`src/rtl/sc_lastregbackg_sequencer_pkg.sv`:
```
// Shared encodings for the last-row background-type register sequencer:
// FSM state codes, shift-selection codes and the level-to-direction helper.
package sc_lastregbackg_sequencer_pkg;

  typedef enum logic [2:0] {
    S_IDLE    = 3'd0,
    S_CLEAR   = 3'd1,
    S_LOAD    = 3'd2,
    S_RUN     = 3'd3,
    S_SHIFT   = 3'd4,
    S_FINAL   = 3'd5,
    S_LEVELUP = 3'd6,
    S_DONE    = 3'd7
  } state_t;

  localparam logic [1:0] SHIFT_HOLD  = 2'b00;
  localparam logic [1:0] SHIFT_LEFT  = 2'b01;
  localparam logic [1:0] SHIFT_RIGHT = 2'b10;

  // Even levels scroll the row left, odd levels scroll it right.
  function automatic logic [1:0] shift_for_level(input logic [1:0] lvl);
    return lvl[0] ? SHIFT_RIGHT : SHIFT_LEFT;
  endfunction

endpackage

```
`src/rtl/sc_lastregbackg_sequencer_if.sv`:
```
// Bundle between game-level controller, sequencer and the last-row register.
// master = stimulus/controller side, slave = the sequencer itself.
interface sc_lastregbackg_sequencer_if;
  logic       start_InLow;
  logic       abort_InLow;
  logic       tick_In;
  logic       goal_In;
  logic       clear_OutLow;
  logic       load_OutLow;
  logic [1:0] shiftselection_Out;
  logic [1:0] transitioncounter_OutBUS;
  logic       loadfinal_OutLow;
  logic       done_Out;

  modport master (
    output start_InLow, abort_InLow, tick_In, goal_In,
    input  clear_OutLow, load_OutLow, shiftselection_Out,
           transitioncounter_OutBUS, loadfinal_OutLow, done_Out
  );

  modport slave (
    input  start_InLow, abort_InLow, tick_In, goal_In,
    output clear_OutLow, load_OutLow, shiftselection_Out,
           transitioncounter_OutBUS, loadfinal_OutLow, done_Out
  );
endinterface

```
`src/rtl/sc_lastregbackg_sequencer_tickdivider.sv`:
```
// Counts accepted prescaler ticks modulo SHIFT_PERIOD; tc flags the tick
// that completes a period (counter at SHIFT_PERIOD-1).
module sc_tickdivider #(
  parameter int SHIFT_PERIOD  = 4,
  parameter int TICKCNT_WIDTH = 4
) (
  input  logic SC_LastRegBACKGTYPE_CLOCK_50,
  input  logic SC_LastRegBACKGTYPE_RESET_InHigh,
  input  logic clr,
  input  logic en,
  output logic tc
);
  localparam logic [TICKCNT_WIDTH-1:0] LAST = TICKCNT_WIDTH'(SHIFT_PERIOD - 1);

  logic [TICKCNT_WIDTH-1:0] cnt;

  assign tc = (cnt == LAST);

  always_ff @(posedge SC_LastRegBACKGTYPE_CLOCK_50 or posedge SC_LastRegBACKGTYPE_RESET_InHigh) begin
    if (SC_LastRegBACKGTYPE_RESET_InHigh) cnt <= '0;
    else if (clr)                         cnt <= '0;
    else if (en)                          cnt <= tc ? '0 : cnt + 1'b1;
  end
endmodule

```
`src/rtl/sc_lastregbackg_sequencer.sv`:
```
// Moore sequencer for the Frogger last-row background-type register:
// clear, load, tick-paced shifting and goal-driven level advance.
module sc_lastregbackg_sequencer
  import sc_lastregbackg_sequencer_pkg::*;
#(
  parameter int SHIFT_PERIOD  = 4,
  parameter int TICKCNT_WIDTH = 4,
  parameter int NUM_LEVELS    = 4
) (
  input  logic                          SC_LastRegBACKGTYPE_CLOCK_50,
  input  logic                          SC_LastRegBACKGTYPE_RESET_InHigh,
  sc_lastregbackg_sequencer_if.slave    bus
);
  localparam logic [1:0] LAST_LEVEL = 2'(NUM_LEVELS - 1);

  state_t     state, state_n;
  logic [1:0] level, level_n;
  logic       goal_pend, goal_pend_n;
  logic       div_clr, div_en, div_tc;

  sc_tickdivider #(
    .SHIFT_PERIOD  (SHIFT_PERIOD),
    .TICKCNT_WIDTH (TICKCNT_WIDTH)
  ) u_div (
    .SC_LastRegBACKGTYPE_CLOCK_50     (SC_LastRegBACKGTYPE_CLOCK_50),
    .SC_LastRegBACKGTYPE_RESET_InHigh (SC_LastRegBACKGTYPE_RESET_InHigh),
    .clr                              (div_clr),
    .en                               (div_en),
    .tc                               (div_tc)
  );

  always_comb begin
    state_n     = state;
    level_n     = level;
    goal_pend_n = goal_pend;
    div_clr     = 1'b0;
    div_en      = 1'b0;
    if (!bus.abort_InLow) begin
      state_n     = S_IDLE;
      level_n     = '0;
      goal_pend_n = 1'b0;
      div_clr     = 1'b1;
    end else begin
      case (state)
        S_IDLE:  if (!bus.start_InLow) state_n = S_CLEAR;
        S_CLEAR: begin
          level_n = '0;
          state_n = S_LOAD;
          if (bus.goal_In) goal_pend_n = 1'b1;
        end
        S_LOAD: begin
          div_clr = 1'b1;
          state_n = S_RUN;
          if (bus.goal_In) goal_pend_n = 1'b1;
        end
        S_RUN: begin
          // Goal wins over a coincident tick; that tick is simply dropped.
          if (bus.goal_In || goal_pend) begin
            state_n     = S_FINAL;
            goal_pend_n = 1'b0;
            div_clr     = 1'b1;
          end else if (bus.tick_In) begin
            div_en = 1'b1;
            if (div_tc) state_n = S_SHIFT;
          end
        end
        S_SHIFT: begin
          state_n = S_RUN;
          if (bus.goal_In) goal_pend_n = 1'b1;
        end
        S_FINAL:   state_n = (level == LAST_LEVEL) ? S_DONE : S_LEVELUP;
        S_LEVELUP: begin
          if (level != LAST_LEVEL) level_n = level + 2'd1;
          state_n = S_LOAD;
        end
        S_DONE:  if (!bus.start_InLow) state_n = S_CLEAR;
        default: state_n = S_IDLE;
      endcase
    end
  end

  // Outputs are registered from the next-state values so they line up with
  // the state they belong to while staying glitch-free toward the register.
  always_ff @(posedge SC_LastRegBACKGTYPE_CLOCK_50 or posedge SC_LastRegBACKGTYPE_RESET_InHigh) begin
    if (SC_LastRegBACKGTYPE_RESET_InHigh) begin
      state                        <= S_IDLE;
      level                        <= '0;
      goal_pend                    <= 1'b0;
      bus.clear_OutLow             <= 1'b1;
      bus.load_OutLow              <= 1'b1;
      bus.shiftselection_Out       <= SHIFT_HOLD;
      bus.transitioncounter_OutBUS <= '0;
      bus.loadfinal_OutLow         <= 1'b1;
      bus.done_Out                 <= 1'b0;
    end else begin
      state                        <= state_n;
      level                        <= level_n;
      goal_pend                    <= goal_pend_n;
      bus.clear_OutLow             <= (state_n != S_CLEAR);
      bus.load_OutLow              <= (state_n != S_LOAD);
      bus.shiftselection_Out       <= (state_n == S_SHIFT) ? shift_for_level(level_n) : SHIFT_HOLD;
      bus.transitioncounter_OutBUS <= level_n;
      bus.loadfinal_OutLow         <= (state_n != S_FINAL);
      bus.done_Out                 <= (state_n == S_DONE);
    end
  end
endmodule
```
`src/flat_wrapper.sv`:
```
// flat-port wrapper written by rule: the top's interface ports become plain ports
module sc_lastregbackg_sequencer_flat import sc_lastregbackg_sequencer_pkg::*;
#(
  parameter int SHIFT_PERIOD  = 4,
  parameter int TICKCNT_WIDTH = 4,
  parameter int NUM_LEVELS    = 4
)
  (SC_LastRegBACKGTYPE_CLOCK_50, SC_LastRegBACKGTYPE_RESET_InHigh, bus_start_InLow, bus_abort_InLow, bus_tick_In, bus_goal_In, bus_clear_OutLow, bus_load_OutLow, bus_shiftselection_Out, bus_transitioncounter_OutBUS, bus_loadfinal_OutLow, bus_done_Out);
  sc_lastregbackg_sequencer_if bus_i ();
  input  logic SC_LastRegBACKGTYPE_CLOCK_50;
  input  logic SC_LastRegBACKGTYPE_RESET_InHigh;
  input wire logic [$bits(bus_i.start_InLow)-1:0] bus_start_InLow;
  input wire logic [$bits(bus_i.abort_InLow)-1:0] bus_abort_InLow;
  input wire logic [$bits(bus_i.tick_In)-1:0] bus_tick_In;
  input wire logic [$bits(bus_i.goal_In)-1:0] bus_goal_In;
  output wire logic [$bits(bus_i.clear_OutLow)-1:0] bus_clear_OutLow;
  output wire logic [$bits(bus_i.load_OutLow)-1:0] bus_load_OutLow;
  output wire logic [$bits(bus_i.shiftselection_Out)-1:0] bus_shiftselection_Out;
  output wire logic [$bits(bus_i.transitioncounter_OutBUS)-1:0] bus_transitioncounter_OutBUS;
  output wire logic [$bits(bus_i.loadfinal_OutLow)-1:0] bus_loadfinal_OutLow;
  output wire logic [$bits(bus_i.done_Out)-1:0] bus_done_Out;
  assign bus_i.start_InLow = bus_start_InLow;
  assign bus_i.abort_InLow = bus_abort_InLow;
  assign bus_i.tick_In = bus_tick_In;
  assign bus_i.goal_In = bus_goal_In;
  assign bus_clear_OutLow = bus_i.clear_OutLow;
  assign bus_load_OutLow = bus_i.load_OutLow;
  assign bus_shiftselection_Out = bus_i.shiftselection_Out;
  assign bus_transitioncounter_OutBUS = bus_i.transitioncounter_OutBUS;
  assign bus_loadfinal_OutLow = bus_i.loadfinal_OutLow;
  assign bus_done_Out = bus_i.done_Out;
  sc_lastregbackg_sequencer #(.SHIFT_PERIOD(SHIFT_PERIOD), .TICKCNT_WIDTH(TICKCNT_WIDTH), .NUM_LEVELS(NUM_LEVELS)) u_core (.SC_LastRegBACKGTYPE_CLOCK_50(SC_LastRegBACKGTYPE_CLOCK_50), .SC_LastRegBACKGTYPE_RESET_InHigh(SC_LastRegBACKGTYPE_RESET_InHigh), .bus(bus_i));
endmodule
```
`config.mk`:
```
export PLATFORM = ihp-sg13g2
export DESIGN_NAME = sc_lastregbackg_sequencer_flat
export DESIGN_NICKNAME = d
export VERILOG_FILES = /design/src/rtl/sc_lastregbackg_sequencer_pkg.sv /design/src/rtl/sc_lastregbackg_sequencer_if.sv /design/src/rtl/sc_lastregbackg_sequencer_tickdivider.sv /design/src/rtl/sc_lastregbackg_sequencer.sv /design/src/flat_wrapper.sv
export SDC_FILE = /design/constraint.sdc
export NUM_CORES = 1
export LEC_CHECK = 0
export BUFFER_PORTS_ARGS = -buffer_cell sg13g2_buf_4
export CAP_MARGIN = 20
export CORE_AREA = 20 20 83 86
export DETAILED_ROUTE_END_ITERATION = 8
export DIE_AREA = 0 0 103 106
export PLACE_DENSITY = 0.57
export SLEW_MARGIN = 30
export SYNTH_ARGS = -nofsm -noshare
export SYNTH_HDL_FRONTEND = slang
export SYNTH_SLANG_ARGS = --single-unit
```
`constraint.sdc`:
```
create_clock -name SC_LastRegBACKGTYPE_CLOCK_50 -period 1.3 [get_ports SC_LastRegBACKGTYPE_CLOCK_50]
set_clock_uncertainty 0.1 [all_clocks]
set_input_delay 0.26 -clock SC_LastRegBACKGTYPE_CLOCK_50 [delete_from_list [all_inputs] [get_ports SC_LastRegBACKGTYPE_CLOCK_50]]
set_output_delay 0.26 -clock SC_LastRegBACKGTYPE_CLOCK_50 [all_outputs]
set_load 0.05 [all_outputs]
```
==> summary.md, run 1 <==
| Metric | Value |
|---|---|
| Fillers | `227` |
| Area Growth Syn to Fin | `14.8%` |
| Post-DP HPWL | `1980 um` |
| Worst Path Arrival | `1.02 ns` |
| Dpl ws | `0.209 ns` |
| Total number of vias | `690` |
| Vias in the first global route | `735` |
| Multi-input gate area | `682 um^2` |
| Util after Layout | `0.478` |
| Slew HR | `0.900` |
| Most frequent cells in the layout | `dfrbpq_1, nor2_1, buf_4` |
| Pwr Density | `544 nW/um^2` |
| Startpoint types | `flop` |
| Largest net degree at the start of global routing | `9` |
| GRT Resource Usage Total | `0.0368` |
| Final worst slack | `0.235 ns` |
| Tightest Pin Transition | `0.250 ns` |
| Commonest non-fill, non-tap cell in the layout | `dfrbpq_1` |
| FMAX | `939 MHz` |
| Routed wl Metal3 | `1160 um` |
| Sequential share of the synthesized area | `0.499` |
| Initial Utilization | `0.416` |
| DRC errors left | `0` |
| DR WL Metal4 | `23 um` |
| Final Hold Vio Count | `0` |
| # resized after CTS | `0` |
| Drt via density | `5.80` |
| Wirelength per Cell | `21.3 um` |
| Total net switching power | `0.000177 W` |
| Num CTS Buffers | `5` |
| TritonCTS clock tree | `built` |
| Post-Syn Instances | `98` |
| Mux share of post-synthesis cell area | `0.0115` |
| Comb pwr share | `0.106` |
| Final nets | `127` |
| Die Height | `106 um` |
| HP Start | `bus_abort_InLow` |
| Synthesized cell area | `1570 um^2` |
| Number of port buffers | `13` |
| WL Metal2 | `1360 um` |
| Routed wire length | `2530 um` |
| R2R depth | `5` |
| Root Buffer | `buf_2` |
| CP required | `1.25 ns` |
| Switching share of power | `0.180` |
| Post-Syn Nets | `104` |
| R2r endpoint | `u_core.bus.shiftselection_Out[1]$_DFF_PP0_` |
| R2R Path Start | `u_core.state[2]$_DFF_PP0_` |
| Pins Over Slew Limit | `0` |
| First-pass GRT wire length | `4170 um` |
| Status | `finished clean` |
| Share of layout cells above drive strength 1 | `0.185` |
| Post-CTS Setup Inserts | `0` |
| DR top layer | `Metal4` |
| Compound-Gate Fraction of Synth Area | `0.0969` |
| Clock-pin slew of the registers on the worst-case setup and hold paths | `0.05 ns` |
| Sink Count | `16` |
| Routability cong. | `0.463` |
| Post-synthesis simple-gate area fraction | `0.307` |
| H-tree depth | `2` |
| Die area | `10900 um^2` |
| Hold buffers post-CTS | `0` |
| Ant diodes | `0` |
| Unique masters post-synth | `27` |
| Peak VDD IR | `3.10 mV` |
| Detail Route Antenna Nets | `0` |
| Seq pwr share | `0.709` |
| Hold Crit Class | `in2reg` |
| Hold WS | `0.128 ns` |
| Clk Latency, worst-skew pair | `0.19 ns` |
| Pins over their fanout limit | `0` |
| DRT iter0 DRCs | `20` |
| Row Count | `16` |
| Antenna violations before repair | `0` |
| Final min period | `1.06 ns` |
| Maxcap violations | `0` |
| WHS Endpoint | `u_core.state[1]$_DFF_PP0_` |
| Xor-xnor portion of the synthesized cell area | `0.0185` |
| Clock power frac | `0.185` |
| Well tap count | `0` |
| Final setup fails | `0` |
| Main combinational cell family by area after synthesis | `simple AND/OR/NAND/NOR gates` |
| Final period util | `0.819` |
| FF+latch area | `784 um^2` |
| Ports | `14` |
| Worst reg2reg setup slack | `0.24 ns` |
| Kind of critical path | `reg2reg` |
| WHS Path Cells | `3` |
| Fin Setup TNS | `0 ns` |
| RSZ-0062 raised after global routing | `false` |
| Syn avg cell area | `16.0 um^2` |
| Pint | `0.000804 W` |
| CP Max Fanout | `8` |
| Setup crit end kind | `flop` |
| Die Span X | `103 um` |
| Yosys Warn Count | `1` |
| First drt pass iteration count | `4` |
| Synth Register Bits | `16` |
| Remaining global-route overflow | `0` |
| Leak | `131 nW` |
| Max clock buf depth | `2` |
| Core area | `3770 um^2` |
==> Yosys cell counts <==
cell type  number  area (um^2)
xor2_1          2         29.0
or2_1           3         27.2
nand2b_1        5         45.4
a22oi_1         4         43.4
a21oi_1         2         18.1
dfrbpq_1       16          784
nor3_1          3         27.2
nand3b_1        1         12.7
nor2b_1         1         9.07
inv_1           8         43.5
nor4_1          1         10.9
a21o_1          2         25.4
nor2_2          1         10.9
buf_4           1         14.5
nand3_1         6         54.4
nand2_1         6         43.5
mux2_1          1         18.1
nand2_2         1         10.9
nor2_1         13         94.3
and4_1          1         14.5
nor2b_2         1         12.7
o21ai_1         4         36.3
a221oi_1        2         29.0
and2_1          7         63.5
nand4_1         3         32.7
or3_1           1         12.7
buf_8           2         47.2
==> stage by stage <==
step / area [um^2] / power [W] / instances
2_1_floorplan: 1570 / 0.000785 / 98
3_3_place_gp: 1760 / 0.000810 / 114
3_5_place_dp: 1760 / 0.000810 / 114
4_1_cts: 1800 / 0.000989 / 119
5_1_grt: 1800 / 0.00102 / 119
6_report: 1800 / 0.000981 / 119
==> power groups by stage <==
| stage | registers [W] | logic (W) | clock network (W) |
|---|---|---|---|
| 2_1_floorplan | 0.000700 | 0.0000852 | 0 |
| 3_3_place_gp | 0.000705 | 0.000104 | 0 |
| 3_5_place_dp | 0.000705 | 0.000105 | 0 |
| 4_1_cts | 0.000695 | 0.000106 | 0.000189 |
| 5_1_grt | 0.000696 | 0.000118 | 0.000206 |
| 6_report | 0.000696 | 0.000104 | 0.000181 |
==> cell families after synthesis <==
kind of cell,Yosys count
buffers and inverters,11
DFF,16
AOI/OAI and AO/OA,14
and+or+nand+nor,54
xor gates and xnor gates,2
muxes,1
==> worst max path at each step <==
stage                                                          start                                    endpoint  cells after the start  slack [ns]
detailed placement                                       bus_goal_In  u_core.bus.shiftselection_Out[1]$_DFF_PP0_                      5        0.21
CTS                                        u_core.state[2]$_DFF_PP0_  u_core.bus.shiftselection_Out[1]$_DFF_PP0_                      5        0.24
floorplan           u_core.bus.transitioncounter_OutBUS[0]$_DFF_PP0_  u_core.bus.shiftselection_Out[0]$_DFF_PP0_                      4        0.34
global placement                                         bus_goal_In  u_core.bus.shiftselection_Out[1]$_DFF_PP0_                      5        0.21
finish                                     u_core.state[2]$_DFF_PP0_  u_core.bus.shiftselection_Out[1]$_DFF_PP0_                      5        0.24
global route                               u_core.state[1]$_DFF_PP0_  u_core.bus.shiftselection_Out[0]$_DFF_PP0_                      5        0.14
==> per-layer routing <==
layer   vias to the layer above  global-route usage
Metal5                        -                   0
Metal4                        0                   0
Metal3                        8              0.0606
Metal2                      295              0.0910
Metal1                      387                   -
==> registers in the layout, indices dropped and copies added, names as in the netlist <==
register                             cells
u_core.bus.load_OutLow                   1
u_core.bus.done_Out                      1
u_core.goal_pend                         1
u_core.bus.clear_OutLow                  1
u_core.u_div.cnt                         4
u_core.bus.loadfinal_OutLow              1
u_core.bus.shiftselection_Out            2
u_core.state                             3
u_core.bus.transitioncounter_OutBUS      2
==> worst max-delay path, cell delays in order, from the launching register on <==
cell and delay, ns:
dfrbpq_1 0.29, buf_8 0.13, and2_1 0.10, a22oi_1 0.08
a21o_1 0.14, nor4_1 0.09
==> final cells by class <==
type / instances / share of cell area
flip-flops and latches: 16 / 0.435
inverters: 8 / 0.0241
clock buffers: 5 / 0.0252
multi-input cells: 71 / 0.378
repair buffers: 19 / 0.138
Power figures use the tool's default switching activity.
==> run 2: changes to the inputs <==
- clock period: 1.3 -> 1 ns (I/O delays scaled with it)
==> run 2 against run 1 <==
Worst setup slack lost 0.23 ns. Worst hold slack worse by 0.056 ns. Design area rose by 8.4%. Non-clock buffer count is 18 higher. Critical path depth is the same. Via count is 16% higher. Register-to-register slack got worse by 0.23 ns. Critical endpoint unchanged. Highest routed layer is now Metal5.
==> summary.md, run 2 (same netlist as run 1, synthesis figures left out) <==
| Metric | Value |
|---|---|
| Area Growth Syn to Fin | `24.4%` |
| R2R Path Start | `u_core.state[1]$_DFF_PP0_` |
| Routability cong. | `0.463 (about the same)` |
| Most frequent cells in the layout | `buf_1, buf_4, dfrbpq_1` |
| H-tree depth | `2 (unchanged)` |
| RSZ-0062 raised after global routing | `true` |
| CP startpoint | `u_core.state[1]$_DFF_PP0_` |
| FMAX | `1010 MHz (+7.4%)` |
| Row Count | `16 (unchanged)` |
| Number of port buffers | `13 (unchanged)` |
| Fillers | `234 (+3.1%)` |
| Pins Over Slew Limit | `0 (unchanged)` |
| Commonest non-fill, non-tap cell in the layout | `buf_1` |
| Num CTS Buffers | `5 (unchanged)` |
| Hold WS | `0.0712 ns (-0.0563 ns)` |
| DRT iter0 DRCs | `94 (+370%)` |
| Final Hold Vio Count | `0 (unchanged)` |
| Slew HR | `0.910 (+0.0101)` |
| Well tap count | `0 (unchanged)` |
| Die area | `10900 um^2 (unchanged)` |
| First-pass GRT wire length | `4590 um (+10%)` |
| Pwr Density | `670 nW/um^2 (+23%)` |
| Final period util | `0.991 (+0.172)` |
| Final setup fails | `0 (unchanged)` |
| Util after Layout | `0.518 (+0.0399)` |
| CP max stage cell | `dfrbpq_2` |
| Status | `finished clean` |
| WHS Path Cells | `3 (unchanged)` |
| CP Cell Sequence | `buf_2 > and2_1 > a22oi_1 > a21o_1 > nor4_2` |
| GRT Resource Usage Total | `0.0405 (+0.00366)` |
| Multi-input gate area | `704 um^2 (+3.2%)` |
| Tightest Pin Transition | `0.224 ns (-0.0254 ns)` |
| Peak VDD IR | `6.02 mV (+94%)` |
| Leak | `120 nW (-8.3%)` |
| R2r endpoint | `u_core.bus.shiftselection_Out[1]$_DFF_PP0_` |
| Slowest Stage Delay on Critical Path | `0.20 ns (-0.09 ns)` |
| Ant diodes | `0 (unchanged)` |
| Largest regs | `u_core.u_div.cnt: 4 flops, u_core.state: 3 flops` |
| WHS Endpoint | `u_core.state[1]$_DFF_PP0_` |
| Total number of vias | `803 (+16%)` |
| Wirelength per Cell | `21.2 um (-0.35%)` |
| Clk Latency, worst-skew pair | `0.19 ns (about the same)` |
| Largest net degree at the start of global routing | `9 (unchanged)` |
| Kind of critical path | `reg2reg` |
| Worst reg2reg setup slack | `0.009 ns (-0.23 ns)` |
| CP required | `0.95 ns (-0.30 ns)` |
| Die Span X | `103 um (unchanged)` |
| Vias in the first global route | `804 (+9.4%)` |
| DRC errors left | `0 (unchanged)` |
| Hold Crit Class | `in2reg` |
| Drt via density | `5.86 (+1.1%)` |
| First drt pass iteration count | `4 (unchanged)` |
| Worst Path Arrival | `0.94 ns (-0.08 ns)` |
| Maxcap violations | `0 (unchanged)` |
| CP Max Fanout | `4 (-4)` |
| Remaining global-route overflow | `0 (unchanged)` |
| FF+latch area | `789 um^2 (+0.69%)` |
| Initial Utilization | `0.416 (unchanged)` |
| Setup crit end kind | `flop` |
| Clock-pin slew of the registers on the worst-case setup and hold paths | `0.06 ns (about the same)` |
| Startpoint types | `flop` |
| Sink Count | `16 (unchanged)` |
| Antenna violations before repair | `0 (unchanged)` |
| Max clock buf depth | `2 (unchanged)` |
| Ports | `14 (unchanged)` |
| Core area | `3770 um^2 (unchanged)` |
| Pins over their fanout limit | `0 (unchanged)` |
| Detail Route Antenna Nets | `0 (unchanged)` |
| Routed wire length | `2910 um (+15%)` |
| Max reg flops | `4 (unchanged)` |
| Die Height | `106 um (unchanged)` |
| HP Start | `bus_abort_InLow` |
| Share of layout cells above drive strength 1 | `0.241 (+0.0560)` |
| Post-DP HPWL | `2270 um (+14%)` |
| Final nets | `145 (+14%)` |
| R2R depth | `5 (unchanged)` |
| Final min period | `0.991 ns (-0.0732 ns)` |
| TritonCTS clock tree | `built` |
| Root Buffer | `buf_2` |
| Hold buffers post-CTS | `0 (unchanged)` |
| Most flop-heavy register | `u_core.u_div.cnt` |
==> run 2: changes by cell type in the layout (fill, tap and decap cells not counted), sizes merged <==
cell  before  now
buf       24   42
==> run 2: worst max path at each step <==
stage | endpoint | slack (ns) | cells after the start
after floorplan | u_core.bus.shiftselection_Out[0]$_DFF_PP0_ | 0.04 | 4
after global placement | u_core.state[2]$_DFF_PP0_ | -0.07 | 6
after detailed placement | u_core.u_div.cnt[0]$_DFFE_PP0P_ | -0.03 | 6
after CTS | u_core.u_div.cnt[2]$_DFFE_PP0P_ | 0.002 | 4
after global routing | u_core.bus.shiftselection_Out[1]$_DFF_PP0_ | -0.05 | 5
final | u_core.bus.shiftselection_Out[1]$_DFF_PP0_ | 0.009 | 5
==> run 2: metal layers <==
layer | wire [um] | share of wire | vias up | global-route usage
Metal1 | - | - | 425 | -
Metal2 | 1580 | 0.54 | 354 | 0.104
Metal3 | 1250 | 0.43 | 22 | 0.0639
Metal4 | 73 | 0.025 | 2 | 0
Metal5 | 4 | 0.0014 | - | 0
==> run 2: worst max-delay path: cells and delay by family, from the launching register on <==
family                 cells  cell delay (ns)
DFF                        1             0.20
and+or+nand+nor            2             0.20
AOI/OAI and AO/OA          2             0.25
buffers and inverters      1             0.09
==> run 2: area by class of cell <==
type                       count  share of cell area
sequential                    16               0.404
multi-input combinational     71               0.360
timing repair buffer          37               0.190
clock buffer                   5              0.0232
inverter                       8              0.0223
==> run 2: what timing repair did <==
action                                 4_1_cts  5_1_grt
setup buffers                                0        3
gates resized for setup                      4        7
setup endpoints to repair                    2       10
pin swaps                                    0       12
endpoints found under the hold margin        0        0
==> run 2: through the flow <==
step | std cells | total power (W) | setup slack (ns) | setup TNS [ns] | cell area, um^2
finish | 137 | 0.00131 | 0.00855 | 0 | 1950
global route | 137 | 0.00136 | -0.0479 | -0.160 | 1950
CTS | 134 | 0.00130 | 0.00228 | 0 | 1910
detailed placement | 129 | 0.00107 | -0.0253 | -0.0642 | 1850
global placement | 129 | 0.00107 | -0.0748 | -0.0751 | 1850
floorplan | 98 | 0.00102 | 0.0359 | 0 | 1570
==> run 2: power breakdown <==
part | internal, W | switching (W)
Combinational | 0.0000728 | 0.0000951
Sequential | 0.000893 | 0.0000111
Clock | 0.0000987 | 0.000138
==> run 3: changes to the inputs <==
- CORE_AREA: 20 20 83 86 -> 18 18 81 84
- DIE_AREA: 0 0 103 106 -> 0 0 99 102
==> run 3 against run 2 <==
Sequential share of layout area down 0.24 points. Via count down 3.1%. Routed wire length down 5.2%. Clock power down 3%. Largest cell class unchanged. Flip-flop and latch count unchanged. Critical path depth down 1. Count of clock-buffer cells in the layout unchanged. Power about the same. Highest routed layer is now Metal4.
==> summary.md, run 3 (same netlist as run 1, synthesis figures left out) <==
| Metric | Value |
|---|---|
| Sink Count | `16 (unchanged)` |
| Post-DP HPWL | `2070 um (-9.1%)` |
| Antenna violations before repair | `0 (unchanged)` |
| Final Hold Vio Count | `0 (unchanged)` |
| Final worst slack | `0.0232 ns (+0.0146 ns)` |
| Peak VDD IR | `3.38 mV (-44%)` |
| WL Metal2 | `1520 um (-3.4%)` |
| FMAX | `1020 MHz (+1.5%)` |
| Maxcap violations | `0 (unchanged)` |
| Ports | `14 (unchanged)` |
| Slew HR | `0.930 (+0.0198)` |
| Root Buffer | `buf_2` |
| Status | `finished clean` |
| Total net switching power | `0.000236 W (-3.4%)` |
| GRT Resource Usage Total | `0.0415 (+0.00105)` |
| Setup crit end kind | `flop` |
| Die Span X | `99 um (-3.9%)` |
| Final setup fails | `0 (unchanged)` |
| Pins Over Slew Limit | `0 (unchanged)` |
| Routability cong. | `0.440 (-5.1%)` |
| Routed wl Metal3 | `1190 um (-5.3%)` |
| Dpl ws | `-0.0394 ns (-0.0141 ns)` |
| DR WL Metal4 | `47 um (-36%)` |
| CP required | `0.97 ns (+0.02 ns)` |
| Remaining global-route overflow | `0 (unchanged)` |
| CP Max Fanout | `5 (+1)` |
| RSZ-0062 raised after global routing | `true` |
| Worst Path Arrival | `0.94 ns (about the same)` |
| Most flop-heavy register | `u_core.u_div.cnt` |
| First drt pass iteration count | `4 (unchanged)` |
| HP Start | `bus_abort_InLow` |
| Clk Latency, worst-skew pair | `0.18 ns (about the same)` |
| Clock-pin slew of the registers on the worst-case setup and hold paths | `0.05 ns (about the same)` |
| Max clock buf depth | `2 (unchanged)` |
| Routed wire length | `2760 um (-5.2%)` |
| Number of port buffers | `13 (unchanged)` |
| Row Count | `17 (+1)` |
| Pins over their fanout limit | `0 (unchanged)` |
| Clock power frac | `0.176 (-0.005)` |
| Detail Route Antenna Nets | `0 (unchanged)` |
| Die area | `10100 um^2 (-7.5%)` |
| Area Growth Syn to Fin | `26.0%` |
| Ant diodes | `0 (unchanged)` |
| Leak | `137 nW (+14%)` |
| Hold WS | `0.0811 ns (+0.00992 ns)` |
| Largest net degree at the start of global routing | `8 (-1)` |
| Core area | `4010 um^2 (+6.2%)` |
| Kind of critical path | `reg2reg` |
| R2R Path Start | `u_core.state[1]$_DFF_PP0_` |
| Share of layout cells above drive strength 1 | `0.265 (+0.0238)` |
| Num CTS Buffers | `5 (unchanged)` |
| DRT iter0 DRCs | `54 (-43%)` |
| Total number of vias | `778 (-3.1%)` |
| Tightest Pin Transition | `0.175 ns (-0.0496 ns)` |
| Comb pwr share | `0.132 (+0.004)` |
| Well tap count | `0 (unchanged)` |
| Hold buffers post-CTS | `0 (unchanged)` |
| Initial Utilization | `0.392 (-0.0245)` |
| Most frequent cells in the layout | `buf_1, buf_4, nor2_1` |
| Hold Crit Class | `in2reg` |
| Final min period | `0.977 ns (-0.0146 ns)` |
| CP startpoint | `u_core.state[1]$_DFF_PP0_` |
| Commonest non-fill, non-tap cell in the layout | `buf_1` |
| Startpoint types | `flop` |
| DRC errors left | `0 (unchanged)` |
| Largest regs | `u_core.u_div.cnt: 4 flops, u_core.state: 3 flops` |
| Switching share of power | `0.180 (-0.00649)` |
| Seq pwr share | `0.692 (about the same)` |
| Final period util | `0.977 (-0.0146)` |
| Wirelength per Cell | `20.3 um (-4.5%)` |
| Final nets | `144 (-0.69%)` |
| H-tree depth | `2 (unchanged)` |
| Max reg flops | `4 (unchanged)` |
| First-pass GRT wire length | `4540 um (-1.2%)` |
| Pint | `0.00107 W (+0.85%)` |
| Drt via density | `5.72 (-2.4%)` |
| Vias in the first global route | `799 (-0.62%)` |
| Pwr Density | `662 nW/um^2 (-1.2%)` |
| TritonCTS clock tree | `built` |
| Fillers | `239 (+2.1%)` |
| Die Height | `102 um (-3.8%)` |
[run 3: changes by cell type in the layout (fill, tap and decap cells not counted)]
cell and delta:
dfrbpq_1 -3, dfrbpq_2 +3, buf_1 -2, buf_8 +2
buf_2 -1, nand2_1 +1, nand2_2 -1
[run 3: path summary, 6_finish.rpt]
check / endpoint / slack [ns] / depth (start not counted)
max in group asynchronous: u_core.u_div.cnt[2]$_DFFE_PP0P_ / 0.45 / 3
min in group asynchronous: u_core.state[1]$_DFF_PP0_ / 0.31 / 3
hold / removal: u_core.state[1]$_DFF_PP0_ / 0.08 / 3
setup / recovery: u_core.u_div.cnt[3]$_DFFE_PP0P_ / 0.02 / 4
setup reg to reg: u_core.u_div.cnt[3]$_DFFE_PP0P_ / 0.02 / 4
hold reg to reg: u_core.goal_pend$_DFFE_PP0P_ / 0.24 / 2
[run 3: power groups by stage]
stage	Clock (W)	Sequential [W]	Combinational, W
2_1_floorplan	0	0.000910	0.000111
3_3_place_gp	0	0.000914	0.000151
3_5_place_dp	0	0.000914	0.000150
4_1_cts	0.000242	0.000903	0.000153
5_1_grt	0.000259	0.000907	0.000193
6_report	0.000230	0.000907	0.000173
[run 3: cell type report]
cell class | instances | area, um^2 | area share
clock buffer | 5 | 45.4 | 0.0229
inverter | 8 | 43.5 | 0.0220
multi-input combinational | 71 | 700 | 0.354
sequential | 16 | 795 | 0.401
timing repair buffer | 36 | 396 | 0.200
[run 3: stage by stage]
step / instances / power [W] / area (um^2) / setup TNS [ns] / util
after floorplan: 98 / 0.00102 / 1570 / 0 / -
after global placement: 124 / 0.00106 / 1830 / -0.0261 / 0.457
after detailed placement: 124 / 0.00106 / 1830 / -0.0991 / 0.457
after CTS: 129 / 0.00130 / 1880 / 0 / 0.470
after global routing: 136 / 0.00136 / 1980 / -0.212 / 0.494
final: 136 / 0.00131 / 1980 / 0 / 0.494
[run 3: timing repair]
| action | CTS | global route |
|---|---|---|
| setup endpoints to repair | 4 | 10 |
| resized for setup | 3 | 11 |
| cloned | 0 | 0 |
| pin swaps | 2 | 15 |
| setup buffers | 0 | 7 |
[run 3: worst max-delay path, cell delays in order (launching register included)]
cell and delay [ns]:
dfrbpq_2 0.22, nor2b_2 0.14, and4_1 0.21, nand2_2 0.06, mux2_1 0.13
[run 3: per-layer routing]
metal	GRT usage	share of wire	up-vias
Metal3	0.0628	0.43	7
Metal4	0	0.017	0
Metal5	0	0	-
Metal1	-	-	423
Metal2	0.108	0.55	348
